$ cat src/rtl/data_mem_uart_loader.sv
// UART 8N1 receiver that packs 3-byte groups into DATA_WIDTH words and writes
// them to data memory, holding the CPU in reset until MEM_SIZE words are loaded.
module data_mem_uart_loader #(
  parameter int DATA_WIDTH    = 20,
  parameter int ADDRESS_WIDTH = 8,
  parameter int MEM_SIZE      = 256,
  parameter int CLKS_PER_BIT  = 434
) (
  input  logic                     clk,
  input  logic                     rst,
  input  logic                     uart_rx,
  output logic                     mem_we,
  output logic [ADDRESS_WIDTH-1:0] mem_addr,
  output logic [DATA_WIDTH-1:0]    mem_wdata,
  output logic                     cpu_hold,
  output logic                     done,
  output logic                     rx_active,
  output logic                     frame_error
);

  localparam int CW = $clog2(CLKS_PER_BIT);
  localparam logic [CW-1:0] BIT_LAST = CW'(CLKS_PER_BIT - 1);
  localparam logic [CW-1:0] HALF_BIT = CW'(CLKS_PER_BIT / 2);

  // One extra bit so MEM_SIZE == 2**ADDRESS_WIDTH is still countable.
  localparam int WW = ADDRESS_WIDTH + 1;
  localparam logic [WW-1:0] WORDS_ALL = WW'(MEM_SIZE);

  localparam logic [1:0] S_IDLE  = 2'd0;
  localparam logic [1:0] S_START = 2'd1;
  localparam logic [1:0] S_DATA  = 2'd2;
  localparam logic [1:0] S_STOP  = 2'd3;

  logic          rx_meta;
  logic          rx_sync;
  logic [1:0]    rx_state;
  logic [CW-1:0] baud_cnt;
  logic [2:0]    bit_cnt;
  logic [7:0]    shift_reg;
  logic [1:0]    byte_idx;
  logic [3:0]    byte0_nib;
  logic [7:0]    byte1;
  logic [WW-1:0] word_cnt;

  assign rx_active = (rx_state != S_IDLE);

  always_ff @(posedge clk) begin
    if (rst) begin
      rx_meta     <= 1'b1;
      rx_sync     <= 1'b1;
      rx_state    <= S_IDLE;
      baud_cnt    <= '0;
      bit_cnt     <= '0;
      shift_reg   <= '0;
      byte_idx    <= '0;
      byte0_nib   <= '0;
      byte1       <= '0;
      word_cnt    <= '0;
      mem_we      <= 1'b0;
      mem_addr    <= '0;
      mem_wdata   <= '0;
      cpu_hold    <= 1'b1;
      done        <= 1'b0;
      frame_error <= 1'b0;
    end else begin
      rx_meta <= uart_rx;
      rx_sync <= rx_meta;
      mem_we  <= 1'b0;

      // The strobe cycle already sees the incremented count, so DONE lands one cycle later.
      if (mem_we && (word_cnt == WORDS_ALL)) begin
        done     <= 1'b1;
        cpu_hold <= 1'b0;
      end

      case (rx_state)
        S_IDLE: begin
          if (!rx_sync) begin
            rx_state <= S_START;
            baud_cnt <= '0;
          end
        end

        S_START: begin
          if (baud_cnt == HALF_BIT) begin
            baud_cnt <= '0;
            bit_cnt  <= '0;
            rx_state <= rx_sync ? S_IDLE : S_DATA;
          end else begin
            baud_cnt <= baud_cnt + 1'b1;
          end
        end

        S_DATA: begin
          if (baud_cnt == BIT_LAST) begin
            baud_cnt  <= '0;
            shift_reg <= {rx_sync, shift_reg[7:1]};
            bit_cnt   <= bit_cnt + 1'b1;
            if (bit_cnt == 3'd7) begin
              rx_state <= S_STOP;
            end
          end else begin
            baud_cnt <= baud_cnt + 1'b1;
          end
        end

        S_STOP: begin
          if (baud_cnt == BIT_LAST) begin
            baud_cnt <= '0;
            rx_state <= S_IDLE;
            // A bad stop bit drops the byte and realigns to the start of a word.
            if (!rx_sync) begin
              frame_error <= 1'b1;
              byte_idx    <= '0;
            end else begin
              case (byte_idx)
                2'd0: begin
                  byte0_nib <= shift_reg[3:0];
                  byte_idx  <= 2'd1;
                end
                2'd1: begin
                  byte1    <= shift_reg;
                  byte_idx <= 2'd2;
                end
                default: begin
                  byte_idx <= 2'd0;
                  if (!done) begin
                    mem_we    <= 1'b1;
                    mem_addr  <= word_cnt[ADDRESS_WIDTH-1:0];
                    mem_wdata <= DATA_WIDTH'({byte0_nib, byte1, shift_reg});
                    word_cnt  <= word_cnt + 1'b1;
                  end
                end
              endcase
            end
          end else begin
            baud_cnt <= baud_cnt + 1'b1;
          end
        end

        default: rx_state <= S_IDLE;
      endcase
    end
  end

endmodule

$ cat config.mk
export PLATFORM = asap7
export DESIGN_NAME = data_mem_uart_loader
export DESIGN_NICKNAME = d
export VERILOG_FILES = /design/src/rtl/data_mem_uart_loader.sv
export SDC_FILE = /design/constraint.sdc
export NUM_CORES = 1
export LEC_CHECK = 0
export ABC_AREA = 1
export BUFFER_PORTS_ARGS = -buffer_cell BUFx2_ASAP7_75t_R
export CAP_MARGIN = 20
export CORE_MARGIN = 1
export CORE_UTILIZATION = 55
export CORNER = TC
export CTS_BUF_LIST = BUFx8_ASAP7_75t_R
export DETAILED_ROUTE_END_ITERATION = 12
export PLACE_DENSITY = 0.85
export SYNTH_ARGS = -nofsm -noshare
export SYNTH_HDL_FRONTEND = slang
export SYNTH_SLANG_ARGS = --single-unit
export TNS_END_PERCENT = 10
$ cat constraint.sdc
# times in ps, capacitances in fF
create_clock -name clk -period 452 [get_ports clk]
set_input_delay 22.6 -clock clk [delete_from_list [all_inputs] [get_ports clk]]
set_output_delay 22.6 -clock clk [all_outputs]
set_load 0.5 [all_outputs]
Yosys cells after proc, flatten, opt, wreduce, memory -nomap -nowiden
Cells that the tools add are included.
Widths: inputs -> output; s select.
Operators by class
  reductions and logical operators: 16
  add/subtract/negate cells: 3
  mux-type cells: 17
  equal/unequal tests: 13
  div/mod/pow operators: 0
  $mul: 0
  shift-type cells: 0
  $lt $le $gt $ge: 0
  bitwise operators: 5
Operators by type and width (number)
  $mux 9: 3
  $pmux 9 s3: 1
  $add 9x1->9 const B: 2
  $eq 9x9->1 const B: 2
  $mux 2: 7
  $ne 2x2->1 const B: 5
  $reduce_and 5->1: 2
  $eq 9x8->1 const B: 1
  $pmux 2 s4: 1
  $reduce_and 4->1: 2
  $mux 3: 2
  $pmux 3 s2: 1
  $reduce_and 3->1: 2
  $reduce_or 6->1: 1
  $not 1->1: 5
  $eq 2x1->1 const B: 2
  $eq 2x2->1 const B: 2
  $logic_not 2->1: 2
  $pmux 2 s2: 1
  $reduce_and 2->1: 2
  $reduce_bool 2->1: 2
  $reduce_or 2->1: 2
  $add 3x1->3 const B: 1
  $eq 3x3->1 const B: 1
  2 further kinds: 2
Storage, ports and cells
  bits in latches: 0
  output and inout bits: 33
  input port bits: 3
  ROM bits: 0
  logic and storage cells: 70
  memories kept: 0
  bits in registers: 79
  RAM bits: 0

Logic depth before layout (Yosys ltp)
Gate-level depths: netlist (run 1).
  depth after elaboration: 4
  gate-level depth with buffers: 9
  depth with buffers taken out: 9

Worst setup path before layout (run 1)
OpenSTA, ideal clock, no wires.
  path kind: register to register
  start point: register baud_cnt[1]
  end point: register word_cnt[0]
  slack: 191.0 ps
  period minus slack after synthesis: 261.0 ps
  data required time: 431.8 ps
  path buffers: 0
  setup time: 20.2 ps
  cell stages (with the launch flop): 9
  arrival: 240.8 ps
  path through: DFFHQNx1 -> INVx3 -> NOR2x2 -> NAND2x2 -> INVx3 -> NAND3x2 -> NOR2x2 -> NAND2x1 -> AND3x2
On the way
  word-level cells in the longest chain between the ends: 2
RTL lines
  start, declared: RTL line 37  | logic [CW-1:0] baud_cnt;
  start signal, assigned: RTL line 90  | baud_cnt <= baud_cnt + 1'b1;
  start signal, assigned: RTL line 103  | baud_cnt <= baud_cnt + 1'b1;
  start signal, assigned: RTL line 137  | baud_cnt <= baud_cnt + 1'b1;
  $eq 9x9->1: RTL line 108  | if (baud_cnt == BIT_LAST) begin
  $reduce_and 5->1 (no line)
  end signal, assigned: RTL line 131  | word_cnt <= word_cnt + 1'b1;
  end, declared: RTL line 43  | logic [WW-1:0] word_cnt;
Every way passes these cells.
A chain may end at the register's enable or synchronous reset.

Worst setup path after layout (run 1)
  start point: register rx_sync
  end point: register mem_wdata[10]
On the way
  word-level cells in the longest chain between the ends: 1
RTL lines
  start, declared: RTL line 35  | logic rx_sync;
  start signal, assigned: RTL line 67  | rx_sync <= rx_meta;
  $reduce_and 5->1 (no line)
  end signal, assigned: RTL line 130  | mem_wdata <= DATA_WIDTH'({byte0_nib, byte1, shift_reg});
  end, declared: RTL line 14  | output logic [DATA_WIDTH-1:0] mem_wdata,
Every way passes these cells.

==> impl_metrics.ini, run 1 <==
[grt]
grt_max_degree = 41
grt_pass1_wl_mm = 1.473
track_usage = 0.07234
gr-total-overflow = 0
grt_pass1_vias = 3441

[sta]
hold_viol_final = 0
hold_ws_ps = 7.751
finClkSkew_ps = 3.579
rsz0062_at_grt = false
drv_slew = 0
tightest_slew_ps = 229.5
setup_viol = 0
tns_ps = 0
min_period_ps = 342.7
clock.fmax_ghz = 2.918
period_share = 0.7583
slew_headroom = 0.2828

[pwr]
comb_power_share = 0.067
peakVddDrop_v = 0.002975
total_power_mw = 0.4010
p_sw_frac = 0.2661
power.density_nw_per_um2 = 6212
power_frac_seq = 0.530
p_int_mw = 0.2942
p_leak_nw = 58.46
clkPwrFrac = 0.403
p_switching_mw = 0.1067

[floorplanning]
io-pin-count = 36
core_um2 = 106.4
start_util = 0.5595
rows = 38
die-height_um = 12.40
die-area_um2 = 153.8
die_x_um = 12.40

[route]
drtIter0Drc = 64
dr.pass1.iters = 3
routedWlPerCell_um = 1.486
drc = 0
ant_nets = 0
viasPerCell = 6.267
vias = 3547
wirelength_um = 841

[layout]
final_cell_area_um2 = 64.55
top_regs = mem_wdata x20, baud_cnt x9, word_cnt x9
largest_reg_flops = 20
fin_nets = 488
drive_gt1_frac = 0.2020
antennaDiodeCount = 0
area_delta_synth_final_pct = 8.451
regMostFlops = mem_wdata

[cts]
clk_pin_slew_ps = 18
cts_setup_buffers = 0
cts_tree = done
clk_latency_ps = 55
cts.repair.resized = 0
cts-root-buf = BUFx8
ctsLongestPathBuffers = 2
cts_sinks = 79
cts_hold_buf = 1
numCtsBuffers = 9
h-tree-depth = 3

[worst_setup_path]
critPathTopFamily = simple AND/OR/NAND/NOR gates
worst-path-buf-inv = 3
crit_path_cell_trace = INVx3 > AND3x1 > INVx8 > NOR2x2 > BUFx6f > OAI21x1 > AOI21x1
endpoint_kind = flip-flop
slowest_stage = DFFHQNx1
cp.arrival_ps = 383
crit_path_max_incr_delay_ps = 79
worstSetupStartpointType = flip-flop
required_ps = 492
path_class = flip-flop to flip-flop
critical_path_peak_fanout = 38

[synthesis]
ys_seq_area_frac = 0.3871
async_flop_share = 0
ys.flop_type = DFFHQNx1
ys_types = 34
yosysWarnings = 1
ys_top_cells_by_count = 79 x DFFHQNx1, 79 x INVx1, 70 x AOI21x1, 54 x OAI21x1, 38 x NAND2x1
syn_avg_cell_area_um2 = 0.1308
synth_top_area_share = 0.3871
syn-cell-area_um2 = 59.52
synthTopCellsByArea = DFFHQNx1 39%, AOI21x1 14%, OAI21x1 11%
synthCells = 455
synth_nets = 458
synth_area_leader_cell = DFFHQNx1
synth-seq-cells = 79

[hold_path]
worstHoldPathType = primary input to flip-flop

[placed_design]
gp_congestion = 0.5217
dp_hpwl_um = 643.1
dpl-instance-area_um2 = 61.99
io_buffers = 35

[flow_run]
max-cap-violations = 0

[outcome]
outcome = finished, final reports clean
==> path summary, 6_finish.rpt <==
path	startpoint	end	slack, ps	depth (start not counted)
worst max-delay path	rx_sync	mem_wdata[10]	109	7
worst min-delay path	uart_rx	rx_meta	8	3
worst max register to register	rx_sync	mem_wdata[10]	109	7
worst min register to register	rx_meta	rx_sync	45	1
==> cells by family (layout without fill, tap and decap cells) <==
family          count (synthesis)  count (layout)  share of synthesized area
compound gates                145             145                     0.2751
xor+xnor                       13              13                    0.03528
buf+inv                       110             145                     0.1156
flops                          79              79                     0.3871
simple gates                  108             108                     0.1869
==> through the flow <==
stage                     cells    util  setup slack [ps]
after floorplan             455       -             191.0
after global placement      549  0.5828             114.3
after detailed placement    549  0.5828             107.9
after CTS                   566  0.6068             109.3
after global routing        566  0.6068             96.11
final                       566  0.6068             109.3
==> per-layer routing <==
| metal | wire length [um] | vias to the layer above | track usage |
|---|---|---|---|
| M5 | 19 | 2 | 0.02123 |
| M6 | 0 | 0 | 0 |
| M3 | 431 | 114 | 0.1510 |
| M1 | - | 1494 | - |
| M2 | 334 | 1912 | 0.1604 |
| M7 | 0 | - | 0 |
| M4 | 55 | 25 | 0.01974 |
==> layout by cell type (no fill, tap or decap), types with 3 or more instances in the layout <==
master	netlist	layout
OAI21x1	54	54
NOR2x1	28	28
NAND2x1	38	38
OA21x2	3	3
AOI21x1	70	70
NOR3x1	3	3
AO21x1	17	17
AND3x1	6	6
INVx2	5	5
OR4x1	5	5
INVx4	1	3
DFFHQNx1	79	79
XOR2x2	10	10
BUFx2	5	36
NOR2x2	9	9
INVx3	4	6
OR3x1	3	3
AND2x2	3	3
NAND3x1	7	7
BUFx8	0	9
INVx1	79	79
==> layout make-up <==
cell class / count / area, um2
inverter: 90 / 4.272
fill: 517 / 41.83
clock inverter: 7 / 0.9040
sequential: 79 / 23.04
multi-input combinational: 266 / 29.60
clock buffer: 9 / 1.575
timing repair buffer: 39 / 2.945
tap: 76 / 2.216
==> power groups by stage <==
| stage | logic (mW) | clock network (mW) | registers, mW |
|---|---|---|---|
| finish | 0.0270 | 0.161 | 0.213 |
| global route | 0.0284 | 0.169 | 0.212 |
| CTS | 0.0272 | 0.162 | 0.213 |
| detailed placement | 0.0270 | 0 | 0.220 |
| global placement | 0.0267 | 0 | 0.220 |
| floorplan | 0.0248 | 0 | 0.220 |
==> tightest hold or removal path: stages <==
cell   delay (ps)
BUFx2          15
BUFx2          17
OR2x2          21
Power figures use the tool's default switching activity.
==> run 2: changes to the inputs <==
==> constraint.sdc (replaced) <==
# times in ps, capacitances in fF
create_clock -name clk -period 360 [get_ports clk]
set_input_delay 18 -clock clk [delete_from_list [all_inputs] [get_ports clk]]
set_output_delay 18 -clock clk [all_outputs]
set_load 0.5 [all_outputs]
==> impl_metrics.ini, run 2 (synthesis gave the netlist of run 1 again) <==
[outcome]
outcome = finished, final reports clean

[layout]
regArea_um2 = 23.04
drive_gt1_frac = 0.2069
fillers = 514
multi_input_area_um2 = 29.60
regMostFlops = mem_wdata
fin_nets = 491
antennaDiodeCount = 0
fin_util = 0.6077
top_regs = mem_wdata x20, baud_cnt x9, word_cnt x9
largest_reg_flops = 20
layout_common_cells = 79 x INVx1, 79 x DFFHQNx1, 70 x AOI21x1
area_delta_synth_final_pct = 8.622

[worst_setup_path]
path_class = flip-flop to flip-flop
endpoint_kind = flip-flop
required_ps = 399
crit_path_start = rx_sync
ff2ff_path_depth = 7
cp.arrival_ps = 348
worstSetupStartpointType = flip-flop
critical_path_peak_fanout = 53
rr_startpoint = rx_sync

[route]
vias = 3581
drtIter0Drc = 50
routedWlPerCell_um = 1.518
drc = 0
wirelength_um = 864
dr.pass1.iters = 2
viasPerCell = 6.293
ant_nets = 0

[grt]
grtUsagem4 = 0.02132
grt_pass1_wl_mm = 1.507
busiest_layer = M2
grt_pass1_vias = 3492
gr-total-overflow = 0
track_usage = 0.07419
m3_usage = 0.1530
grt_max_degree = 54
grtUsagem2 = 0.1643

[hold_path]
worstHoldPathType = primary input to flip-flop
hold_start = uart_rx
hold_depth = 3

[cts]
clk_pin_slew_ps = 17
clk_latency_ps = 54
cts_sinks = 79
cts-root-buf = BUFx8
numCtsBuffers = 9
cts_setup_buffers = 0
h-tree-depth = 3
cts_tree = done
ctsLongestPathBuffers = 2
cts.repair.resized = 0

[sta]
final.setup.worst_slack_ps = 50.74
finClkSkew_ps = 3.249
setup_viol = 0
rsz0062_at_grt = false
slew_headroom = 0.4229
min_period_ps = 309.3
hold_viol_final = 0
clock.fmax_ghz = 3.234
tightest_slew_ps = 184.7
drv_slew = 0
period_share = 0.8591
tns_ps = 0
hold_ws_ps = 3.286

[placed_design]
io_buffers = 35
place_ws_ps = 60.80
dp_hpwl_um = 649.4
gp_congestion = 0.5236

[floorplanning]
die_x_um = 12.40
io-pin-count = 36
rows = 38
die-area_um2 = 153.8
die-height_um = 12.40
start_util = 0.5595
core_um2 = 106.4

[pwr]
total_power_mw = 0.5032
p_leak_nw = 59.18
power.density_nw_per_um2 = 7784
peakVddDrop_v = 0.003733

[flow_run]
max-cap-violations = 0
[run 2: critical path: stages, from the launching register on]
cell and delay (ps):
DFFHQNx1 78, INVx3 17, AND3x1 59, INVx8 25
NOR2x2 15, BUFx10 35, OAI21x1 22, AOI21x1 18
[run 2: per-stage QoR]
| stage | cell area, um2 | std cells |
|---|---|---|
| after global routing | 64.65 | 569 |
| after CTS | 64.65 | 569 |
| after global placement | 62.31 | 552 |
| final | 64.65 | 569 |
| after floorplan | 59.52 | 455 |
| after detailed placement | 62.31 | 552 |
[run 2: report_power, final]
part | leakage [nW] | total, mW | switching (mW) | internal [mW]
logic | 38.9 | 0.0342 | 0.0239 | 0.0103
registers | 17.3 | 0.267 | 0.00430 | 0.263
clock network | 2.99 | 0.202 | 0.106 | 0.0961
total | 59.2 | 0.503 | 0.134 | 0.369
[run 2: layout make-up]
| type | instances | area share |
|---|---|---|
| multi-input combinational | 266 | 0.4578 |
| sequential | 79 | 0.3563 |
| inverter | 90 | 0.06608 |
| timing repair buffer | 42 | 0.05052 |
| tap | 76 | 0.03428 |
| clock buffer | 9 | 0.02436 |
| clock inverter | 7 | 0.01060 |
[run 2: layer usage]
layer | vias to the layer above | share of wire | wire (um)
M7 | - | 0 | 0
M6 | 0 | 0 | 0
M5 | 0 | 0.025 | 22
M4 | 29 | 0.072 | 62
M3 | 128 | 0.51 | 440
M2 | 1924 | 0.39 | 339
M1 | 1500 | - | -
[run 2: final timing paths]
kind / end / slack (ps)
worst max-delay path: mem_wdata[7] / 51
worst min register to register: rx_sync / 47
worst max register to register: mem_wdata[7] / 51
worst min-delay path: rx_meta / 3
[run 2: what timing repair did]
item,in CTS,in global routing
hold buffers,1,0
endpoints found under the hold margin,1,0
endpoints found under the setup margin,0,0
==> run 3: changes to the inputs <==
--- a/config.mk
+++ b/config.mk
@@ -13,7 +13,7 @@
 export CORNER = TC
 export CTS_BUF_LIST = BUFx8_ASAP7_75t_R
 export DETAILED_ROUTE_END_ITERATION = 12
-export PLACE_DENSITY = 0.85
+export PLACE_DENSITY = 0.82
 export SYNTH_ARGS = -nofsm -noshare
 export SYNTH_HDL_FRONTEND = slang
 export SYNTH_SLANG_ARGS = --single-unit
==> impl_metrics.ini, run 3 (synthesis gave the netlist of run 1 again) <==
[sta]
period_share = 0.8387
rsz0062_at_grt = false
tns_ps = 0
clock.fmax_ghz = 3.312
slew_headroom = 0.2722
hold_viol_final = 0
tightest_slew_ps = 232.9
final.setup.worst_slack_ps = 58.08
finClkSkew_ps = 3.233
drv_slew = 0
setup_viol = 0
min_period_ps = 301.9

[route]
wl_m3_um = 435
viasPerCell = 6.277
m2_length_um = 351
vias = 3584
ant_nets = 0
drc = 0
routed.top_layer = M5
routedWlPerCell_um = 1.517
m4_length_um = 58
dr.pass1.iters = 2
wirelength_um = 866
drtIter0Drc = 92

[grt]
grt_pass1_wl_mm = 1.521
track_usage = 0.07450
gr-total-overflow = 0
grt_pass1_vias = 3462
grt_max_degree = 41

[floorplanning]
die-area_um2 = 153.8
rows = 38
die-height_um = 12.40
core_um2 = 106.4
io-pin-count = 36
start_util = 0.5595
die_x_um = 12.40

[layout]
fin_nets = 493
fin_util = 0.6096
drive_gt1_frac = 0.2101
antennaDiodeCount = 0
regMostFlops = mem_wdata
fillers = 552
top_regs = mem_wdata x20, baud_cnt x9, word_cnt x9
largest_reg_flops = 20
area_delta_synth_final_pct = 8.965
layout_common_cells = 79 x INVx1, 79 x DFFHQNx1, 70 x AOI21x1

[pwr]
clkPwrFrac = 0.390
power.density_nw_per_um2 = 7624
peakVddDrop_v = 0.004209
p_switching_mw = 0.1274
comb_power_share = 0.070
p_sw_frac = 0.2576
power_frac_seq = 0.540
p_leak_nw = 59.23
p_int_mw = 0.3670

[cts]
cts_tree = done
h-tree-depth = 3
cts_sinks = 79
numCtsBuffers = 9
cts-root-buf = BUFx8
clk_latency_ps = 54
ctsLongestPathBuffers = 2
clk_pin_slew_ps = 17
cts.repair.resized = 0

[worst_setup_path]
crit_path_max_incr_delay_ps = 64
path_class = flip-flop to flip-flop
crit_path_cell_trace = INVx1 > AND3x1 > INVx8 > NOR2x2 > BUFx6f > OAI21x1 > AOI21x1
worst-path-buf-inv = 3
required_ps = 400
cp.arrival_ps = 342
worstSetupStartpointType = flip-flop
endpoint_kind = flip-flop
critical_path_peak_fanout = 22
critPathTopFamily = simple AND/OR/NAND/NOR gates
slowest_stage = DFFHQNx1

[hold_path]
worstHoldPathType = primary input to flip-flop

[outcome]
outcome = finished, final reports clean

[placed_design]
place_ws_ps = 59.64
dp_hpwl_um = 656.2
io_buffers = 35
gp_congestion = 0.5465

[flow_run]
max-cap-violations = 0
-- run 3: worst reg2reg max path, stage by stage (launching register included) --
cell      delay (ps)
DFFHQNx1          64
INVx1             14
AND3x1            58
INVx8             26
NOR2x2            38
BUFx6f            41
OAI21x1           28
AOI21x1           19
-- run 3: layout make-up --
class / count / area, um2 / share of cell area
clock buffers: 9 / 1.575 / 0.02428
clock inverters: 7 / 0.7727 / 0.01192
inverters: 90 / 4.272 / 0.06587
multi-input cells: 266 / 29.60 / 0.4564
flip-flops and latches: 79 / 23.04 / 0.3552
well taps: 76 / 2.216 / 0.03417
repair buffers: 44 / 3.383 / 0.05216
-- run 3: per-layer routing --
metal,GRT usage,vias to the layer above
M1,-,1505
M2,0.1685,1928
M3,0.1522,126
M4,0.02447,25
M5,0.01851,0
M6,0,0
M7,0,-
-- run 3: per-stage QoR --
stage | hold WS (ps) | cells | power, mW | instance area, um2
2_1_floorplan | 28.12 | 455 | 0.3073 | 59.52
3_3_place_gp | 44.63 | 554 | 0.3102 | 62.43
3_5_place_dp | 44.62 | 554 | 0.3108 | 62.43
4_1_cts | 2.078 | 571 | 0.4969 | 64.85
5_1_grt | 1.620 | 571 | 0.5066 | 64.85
6_report | 2.719 | 571 | 0.4945 | 64.85
-- run 3: power by group through the flow --
stage	Clock, mW	Combinational [mW]	Sequential, mW
floorplan	0	0.0312	0.276
global placement	0	0.0339	0.276
detailed placement	0	0.0344	0.276
CTS	0.195	0.0347	0.267
global route	0.204	0.0362	0.267
finish	0.193	0.0346	0.267
-- run 3: final timing paths --
check	startpoint	end	slack, ps	cells after the start
max reg2reg	byte_idx[1]	mem_wdata[7]	58	7
max	byte_idx[1]	mem_wdata[7]	58	7
min	uart_rx	rx_meta	3	3
min reg2reg	rx_meta	rx_sync	49	1
-- run 3: repair_timing --
item,4_1_cts,5_1_grt
hold buffers,1,0
endpoints found under the setup margin,0,0
setup buffers,0,0
hold endpoints to repair,1,0
